**src/rtl/alarm_sequencer.sv**
```systemverilog
// alarm_sequencer: time-of-day counter, alarm setpoint and ring/snooze FSM.
// Optional snooze support is built only when ALARM_SNOOZE_EN is defined.
module alarm_sequencer #(
  parameter int DAY_TICKS    = 1440,
  parameter int RING_TICKS   = 600,
  parameter int SNOOZE_TICKS = 300
) (
  input  logic        Clk,
  input  logic        Clr,
  input  logic        tick,
  input  logic        set_time,
  input  logic [15:0] time_in,
  input  logic        set_alarm,
  input  logic [15:0] alarm_in,
  input  logic        arm,
  input  logic        disarm,
  input  logic        snooze,
  output logic [15:0] time_out,
  output logic [15:0] alarm_out,
  output logic        ring,
  output logic        armed,
  output logic [1:0]  state
);

  typedef enum logic [1:0] {
    IDLE     = 2'b00,
    ARMED    = 2'b01,
    RINGING  = 2'b10,
    SNOOZING = 2'b11
  } state_e;

  localparam logic [15:0] DAY_MAX = 16'(DAY_TICKS - 1);
  localparam int RW = $clog2(RING_TICKS + 1);
  localparam logic [RW-1:0] RING_LD = RW'(RING_TICKS);

  state_e        state_q, state_d;
  logic [15:0]   time_q, time_d;
  logic [15:0]   alarm_q, alarm_d;
  logic [15:0]   time_nx;
  logic [RW-1:0] rcnt_q, rcnt_d;
  logic          ring_q, armed_q;
  logic          match;
  logic          snz_req;

`ifdef ALARM_SNOOZE_EN
  localparam int SW = $clog2(SNOOZE_TICKS + 1);
  localparam logic [SW-1:0] SNZ_LD = SW'(SNOOZE_TICKS);
  logic [SW-1:0] scnt_q, scnt_d;
  assign snz_req = snooze;
`else
  localparam int unused_snz_ticks = SNOOZE_TICKS;
  logic unused_snz;
  assign unused_snz = snooze;
  assign snz_req = 1'b0;
`endif

  // Time and setpoint next-state; out-of-range loads leave registers alone.
  always_comb begin
    time_nx = (time_q == DAY_MAX) ? 16'd0 : time_q + 16'd1;
    time_d  = time_q;
    alarm_d = alarm_q;
    if (set_time) begin
      if (time_in <= DAY_MAX) time_d = time_in;
    end else if (tick) begin
      time_d = time_nx;
    end
    if (set_alarm && alarm_in <= DAY_MAX) alarm_d = alarm_in;
    match = tick & ~set_time & (time_nx == alarm_q);
  end

  // FSM next state and ring/snooze counter updates.
  always_comb begin
    state_d = state_q;
    rcnt_d  = rcnt_q;
`ifdef ALARM_SNOOZE_EN
    scnt_d  = scnt_q;
`endif
    unique case (state_q)
      IDLE: begin
        if (arm) state_d = ARMED;
      end
      ARMED: begin
        if (disarm) begin
          state_d = IDLE;
        end else if (match) begin
          state_d = RINGING;
          rcnt_d  = RING_LD;
        end
      end
      RINGING: begin
        if (disarm) begin
          state_d = IDLE;
          rcnt_d  = '0;
        end else if (snz_req) begin
          state_d = SNOOZING;
          rcnt_d  = '0;
`ifdef ALARM_SNOOZE_EN
          scnt_d  = SNZ_LD;
`endif
        end else if (tick) begin
          rcnt_d = rcnt_q - RW'(1);
          if (rcnt_q == RW'(1)) state_d = ARMED;
        end
      end
      SNOOZING: begin
`ifdef ALARM_SNOOZE_EN
        if (disarm) begin
          state_d = IDLE;
          scnt_d  = '0;
        end else if (tick) begin
          scnt_d = scnt_q - SW'(1);
          if (scnt_q == SW'(1)) begin
            state_d = RINGING;
            rcnt_d  = RING_LD;
          end
        end
`else
        state_d = IDLE;
`endif
      end
      default: state_d = IDLE;
    endcase
  end

  // State, datapath and registered output decodes.
  always_ff @(posedge Clk or negedge Clr) begin
    if (!Clr) begin
      state_q <= IDLE;
      time_q  <= '0;
      alarm_q <= '0;
      rcnt_q  <= '0;
      ring_q  <= 1'b0;
      armed_q <= 1'b0;
    end else begin
      state_q <= state_d;
      time_q  <= time_d;
      alarm_q <= alarm_d;
      rcnt_q  <= rcnt_d;
      ring_q  <= (state_d == RINGING);
      armed_q <= (state_d != IDLE);
    end
  end

`ifdef ALARM_SNOOZE_EN
  // Snooze countdown register.
  always_ff @(posedge Clk or negedge Clr) begin
    if (!Clr) scnt_q <= '0;
    else      scnt_q <= scnt_d;
  end
`endif

  assign time_out  = time_q;
  assign alarm_out = alarm_q;
  assign ring      = ring_q;
  assign armed     = armed_q;
  assign state     = state_q;

endmodule

```
**config.mk**
```make
export PLATFORM = asap7
export DESIGN_NAME = alarm_sequencer
export DESIGN_NICKNAME = d
export VERILOG_FILES = /design/src/rtl/alarm_sequencer.sv
export SDC_FILE = /design/constraint.sdc
export NUM_CORES = 1
export LEC_CHECK = 0
export CAP_MARGIN = 10
export CORE_ASPECT_RATIO = 2
export CORE_MARGIN = 1.5
export CORE_UTILIZATION = 55
export CORNER = BC
export CTS_CLUSTER_SIZE = 24
export DETAILED_ROUTE_END_ITERATION = 6
export DONT_BUFFER_PORTS = 1
export GPL_TIMING_DRIVEN = 0
export PLACE_DENSITY = 0.73
export SLEW_MARGIN = 20
export SYNTH_ARGS = -nofsm -noshare
export SYNTH_HDL_FRONTEND = slang
export SYNTH_SLANG_ARGS = --single-unit
```
**constraint.sdc**
```tcl
# times in ps, capacitances in fF
create_clock -name Clk -period 370 [get_ports Clk]
set_input_delay 111 -clock Clk [delete_from_list [all_inputs] [get_ports Clk]]
set_output_delay 111 -clock Clk [all_outputs]
set_load 2 [all_outputs]
```
==> results of run 1 <==
[critical path: stages (launching register included)]
cell	delay, ps
DFFASRHQNx1	45
BUFx6f	19
OR4x1	29
BUFx6f	17
OR3x2	30
OR4x2	45
XNOR2x1	15
AND5x1	33
AND5x2	40
NOR2x2	26
OAI22x1	16
[per-layer routing]
layer,global-route usage (%),vias to the layer above
M3,23.0,244
M2,14.0,1970
M5,3.12,0
M1,-,1342
M7,0,-
M4,3.95,54
M6,0,0
[synthesized netlist by cell type (6+ instances only)]
library cell,n,share of area [%]
AND2x2,10,1.8
AND3x1,13,2.4
AND4x1,15,3.2
AO21x1,41,7.4
AO22x1,6,1.6
AOI21x1,6,1.5
BUFx2,13,2.0
DFFASRHQNx1,45,35
INVx1,46,4.2
NAND2x1,17,3.1
NOR2x1,23,4.2
OA211x2,6,1.5
OA21x2,13,2.8
OAI21x1,7,1.7
OR3x1,10,1.8
OR4x1,8,1.7
OR5x1,6,1.5
XNOR2x2,15,5.0
[power breakdown]
part | switching [mW] | internal [mW]
clock network | 0.0610 | 0.0749
logic | 0.121 | 0.121
registers | 0.0344 | 0.185
[area by class of cell]
cell class | count | area share [%]
multi-input cells | 249 | 50.4
well taps | 96 | 5.18
plain buffers | 20 | 3.43
inverters | 46 | 3.72
tie cells | 45 | 3.64
clock buffers | 8 | 2.02
flip-flops and latches | 45 | 31.6
[metrics by stage]
step / area, um2 / power (mW) / hold WS (ps)
after floorplan: 50.1 / 0.439 / 38.6
after global placement: 52.9 / 0.463 / 40.1
after detailed placement: 52.9 / 0.465 / 40.8
after CTS: 54.0 / 0.598 / 40.7
after global routing: 54.0 / 0.614 / 41.8
final: 54.0 / 0.597 / 40.8
[cell families after synthesis]
kind of cell / Yosys count / share of synthesized area [%]
other: 1 / 0.0907
AO/OA/AOI/OAI: 104 / 24.1
AND/OR/NAND/NOR: 126 / 26.0
XOR/XNOR: 19 / 6.35
flip-flops: 45 / 35.4
buffers and inverters: 66 / 8.01
[final timing paths]
kind	startpoint	endpoint	cells after the start
min in group asynchronous	Clr	armed	0
worst max register to register	time_out[0]	rcnt_q[6]	10
worst min-delay path	rcnt_q[6]	rcnt_q[6]	1
max in group asynchronous	Clr	time_out[14]	0
worst max-delay path	time_out[0]	rcnt_q[6]	10
worst min register to register	rcnt_q[6]	rcnt_q[6]	1
[sequential cells by signal (all words and copies together) (netlist names)]
name / cells
time_out: 16
alarm_out: 16
ring: 1
rcnt_q: 10
state: 1
armed: 1
==> results.yml, run 1 <==
run_status:
  outcome: "finished clean"
timing:
  final.setup.tns_ps: 0
  hold_viol_final: 0
  worst_pin_slew_ps: 61.3
  grt_setup_unrepaired: "false"
  period_needed_ps: 338
  slew-limit-headroom_pct: 80.8
  slew_violations: 0
  max_freq_mhz: 2960
  skew_ps: 3.41
  final.period_utilization_pct: 91.4
  setup_viol: 0
  worst_slack_ps: 31.8
detailed_routing:
  dr_wl_m4_um: 117
  wl_per_cell_um: 2.31
  vias_per_cell: 7.09
  drt_iter0_markers: 69
  remaining_drc_errors: 0
  antenna_left: 0
  finalWirelength_mm: 1.17
  topRoutingLayerUsed: "M5"
  m2Wirelength_um: 307
  dr.pass1.iters: 4
  routed-via-count: 3610
  wl_m3_um: 689
finish:
  stdcell_count: 509
  num_antenna_cells: 0
  final_nets: 452
  layout_common_cells: "46 x INVx1, 45 x DFFASRHQNx1, 45 x TIEHIx1"
  multiInputGateArea_um2: 27.3
  fin_util_pct: 63.3
  register_area_um2: 17.1
  final_common_cell: "INVx1"
  drive_gt1_share_pct: 24.2
  fillers: 492
  area_growth_pct: 12.1
synth:
  synth_cells: 361
  synth-seq-cells: 45
  synth.distinct_cells: 43
  syn_area_per_cell_um2: 0.134
  synth_ff_type: "DFFASRHQNx1"
  netlist_area_um2: 48.2
  async_reset_ff_share_pct: 100
  synth_warnings: 1
  seq_area_frac_synth_pct: 35.4
hold_path:
  hp-class: "reg -> reg"
placed_design:
  io_buffers: 0
  dp_slack_ps: 29.2
  dp_cells: 501
  dp.final_hpwl_um: 949
  gp_congestion: 0.597
die:
  dieArea_um2: 156
  die_w_um: 9.62
  row_count: 48
  die-height_um: 16.2
  pin_count: 76
  core-area_um2: 85.4
  initial_core_util_pct: 56.5
global_routing:
  grt_overflow: 0
  grt.total_usage_pct: 9.25
  first_global_vias: 3450
  grt_first_pass_wirelength_mm: 1.80
  grt_max_degree: 46
clocking:
  clock_path_buffers: 2
  ctsHoldBuffers: 0
  cts_buffers: 5
  cts.clk_slew.worst_paths_ps: 21
  cts.sinks: 45
  cts_tree: "built"
  root_buffer: "BUFx4"
  clk_latency_ps: 44
  post_cts.repair.setup_buffers: 0
  htreeDepth: 2
  cts_resized: 0
setup_path:
  path_class: "reg -> reg"
  crit_path_end_kind: "flop"
  start_kind: "flop"
  cp_max_fo: 10
  arrival_ps: 367
  ff2ff_setup_slack_ps: 32
  worstPathRequired_ps: 399
power:
  ir_worst_vdd_mv: 2.99
  leakagePower_nw: 28.5
  powerDensity_nw_per_um2: 11100
flow_run:
  cap_violations: 0
Power figures use the tool's default switching activity.
==> run 2, diff against run 1 <==
--- a/config.mk
+++ b/config.mk
@@ -14,7 +14,9 @@
 export DETAILED_ROUTE_END_ITERATION = 6
 export DONT_BUFFER_PORTS = 1
 export GPL_TIMING_DRIVEN = 0
+export HOLD_SLACK_MARGIN = 15.0
 export PLACE_DENSITY = 0.73
+export RECOVER_POWER = 100
 export SLEW_MARGIN = 20
 export SYNTH_ARGS = -nofsm -noshare
 export SYNTH_HDL_FRONTEND = slang
==> run 2 against run 1 <==
Against the previous run: sequential share of layout area up 0.21 points; routed wire length up 0.26%; fmax down 3.3%; first-iteration DRC count up 14%; critical path type unchanged; largest cell class unchanged; largest power group unchanged; highest routed layer unchanged.
==> results.yml, run 2 (synthesis gave the netlist of run 1 again) <==
clocking:
  htreeDepth: 2
  clock_path_buffers: 2
  clk_latency_ps: 44
  cts_tree: "built"
  root_buffer: "BUFx4"
  cts.sinks: 45
  cts.clk_slew.worst_paths_ps: 21
  ctsHoldBuffers: 0
  cts_buffers: 5
  post_cts.repair.setup_buffers: 0
  cts_resized: 0
finish:
  drive_gt1_share_pct: 23.5
  area_growth_pct: 11.3
  num_antenna_cells: 0
  layout_common_cells: "46 x INVx1, 45 x DFFASRHQNx1, 45 x TIEHIx1"
  final_common_cell: "INVx1"
  final_nets: 452
detailed_routing:
  routed-via-count: 3638
  remaining_drc_errors: 0
  antenna_left: 0
  wl_per_cell_um: 2.31
  dr.pass1.iters: 4
  finalWirelength_mm: 1.18
  vias_per_cell: 7.15
  m2Wirelength_um: 312
  drt_iter0_markers: 79
  wl_m3_um: 692
  dr_wl_m4_um: 112
flow_run:
  cap_violations: 0
timing:
  period_needed_ps: 350
  slew-limit-headroom_pct: 80.8
  setup_viol: 0
  hold_viol_final: 0
  skew_ps: 3.26
  final.setup.tns_ps: 0
  final.period_utilization_pct: 94.5
  slew_violations: 0
  max_freq_mhz: 2860
  grt_setup_unrepaired: "false"
  worst_pin_slew_ps: 61.4
setup_path:
  crit_slowest_cell: "OR4x1"
  worstPathCellList: "BUFx2 -> OR4x1 -> BUFx6f -> OR3x1 -> OR4x1 -> XNOR2x1 -> AND5x1 -> AND5x2 -> NOR2x2 -> OAI22x1"
  crit_path_end_kind: "flop"
  start_kind: "flop"
  path_class: "reg -> reg"
  slowest_delay_ps: 49
  worstPathRequired_ps: 399
  cp_common_cell: "OR4x1"
  cp_max_fo: 10
  arrival_ps: 379
die:
  die-height_um: 16.2
  row_count: 48
  dieArea_um2: 156
  initial_core_util_pct: 56.5
  die_w_um: 9.62
  core-area_um2: 85.4
  pin_count: 76
power:
  powerDensity_nw_per_um2: 11000
  leakagePower_nw: 27.9
  ir_worst_vdd_mv: 2.98
  finalPower_uw: 591
run_status:
  outcome: "finished clean"
global_routing:
  grt_overflow: 0
  grt.total_usage_pct: 9.25
  grt_first_pass_wirelength_mm: 1.80
  first_global_vias: 3450
  grt_max_degree: 46
hold_path:
  hp-class: "reg -> reg"
placed_design:
  gp_congestion: 0.597
  dp.final_hpwl_um: 949
  io_buffers: 0
run 2: cell types whose count changed in the layout (fill, tap and decap cells not counted):
| cell | previous run | this run |
|---|---|---|
| BUFx2 | 13 | 19 |
| BUFx6f | 5 | 1 |
| BUFx3 | 2 | 0 |
| AO22x1 | 6 | 7 |
| AO22x2 | 1 | 0 |
| OR3x1 | 10 | 11 |
| OR3x2 | 1 | 0 |
| OR4x1 | 8 | 9 |
| OR4x2 | 4 | 3 |
run 2: power breakdown:
part	internal (mW)	total, mW	switching [mW]	leakage, nW
Clock	0.0749	0.136	0.0610	0.913
Sequential	0.185	0.218	0.0335	5.23
Combinational	0.115	0.237	0.122	21.8
run 2: final timing paths:
| path | startpoint | endpoint | slack, ps | cells after the start |
|---|---|---|---|---|
| min in group asynchronous | Clr | armed | 48 | 0 |
| max reg2reg | time_out[0] | rcnt_q[6] | 20 | 10 |
| min reg2reg | rcnt_q[6] | rcnt_q[6] | 41 | 1 |
| max in group asynchronous | Clr | time_out[14] | 307 | 0 |
| min | rcnt_q[6] | rcnt_q[6] | 41 | 1 |
| max | time_out[0] | rcnt_q[6] | 20 | 10 |
run 2: metrics by stage:
stage	hold slack [ps]	cells	instance area (um2)	worst slack (ps)	utilization, %
floorplan	38.6	405	50.1	55.2	-
global placement	40.1	501	52.9	29.9	62.0
detailed placement	40.8	501	52.9	29.2	62.0
CTS	40.7	509	54.0	35.4	63.3
global route	41.8	509	53.7	13.0	62.9
finish	40.7	509	53.7	20.2	62.9
run 2: worst max-delay path: cells and delay by family, from the launching register on:
kind,cells,cell delay (ps)
AND/OR/NAND/NOR,6,210
flip-flops,1,41
XOR/XNOR,1,18
AO/OA/AOI/OAI,1,16
buffers and inverters,2,42
run 2: per-layer routing:
layer | up-vias | share of wire [%] | GRT usage [%]
M3 | 235 | 59 | 23.0
M7 | - | 0 | 0
M1 | 1341 | - | -
M2 | 2010 | 27 | 14.0
M6 | 0 | 0 | 0
M5 | 0 | 5.1 | 3.12
M4 | 52 | 9.5 | 3.95
run 2: cell type report:
class                   count  area [um2]
plain buffers              20        1.53
clock buffers               8        1.09
fillers                   499        31.7
inverters                  46        2.01
multi-input cells         249        27.2
flip-flops and latches     45        17.1
well taps                  96        2.80
tie cells                  45        1.97
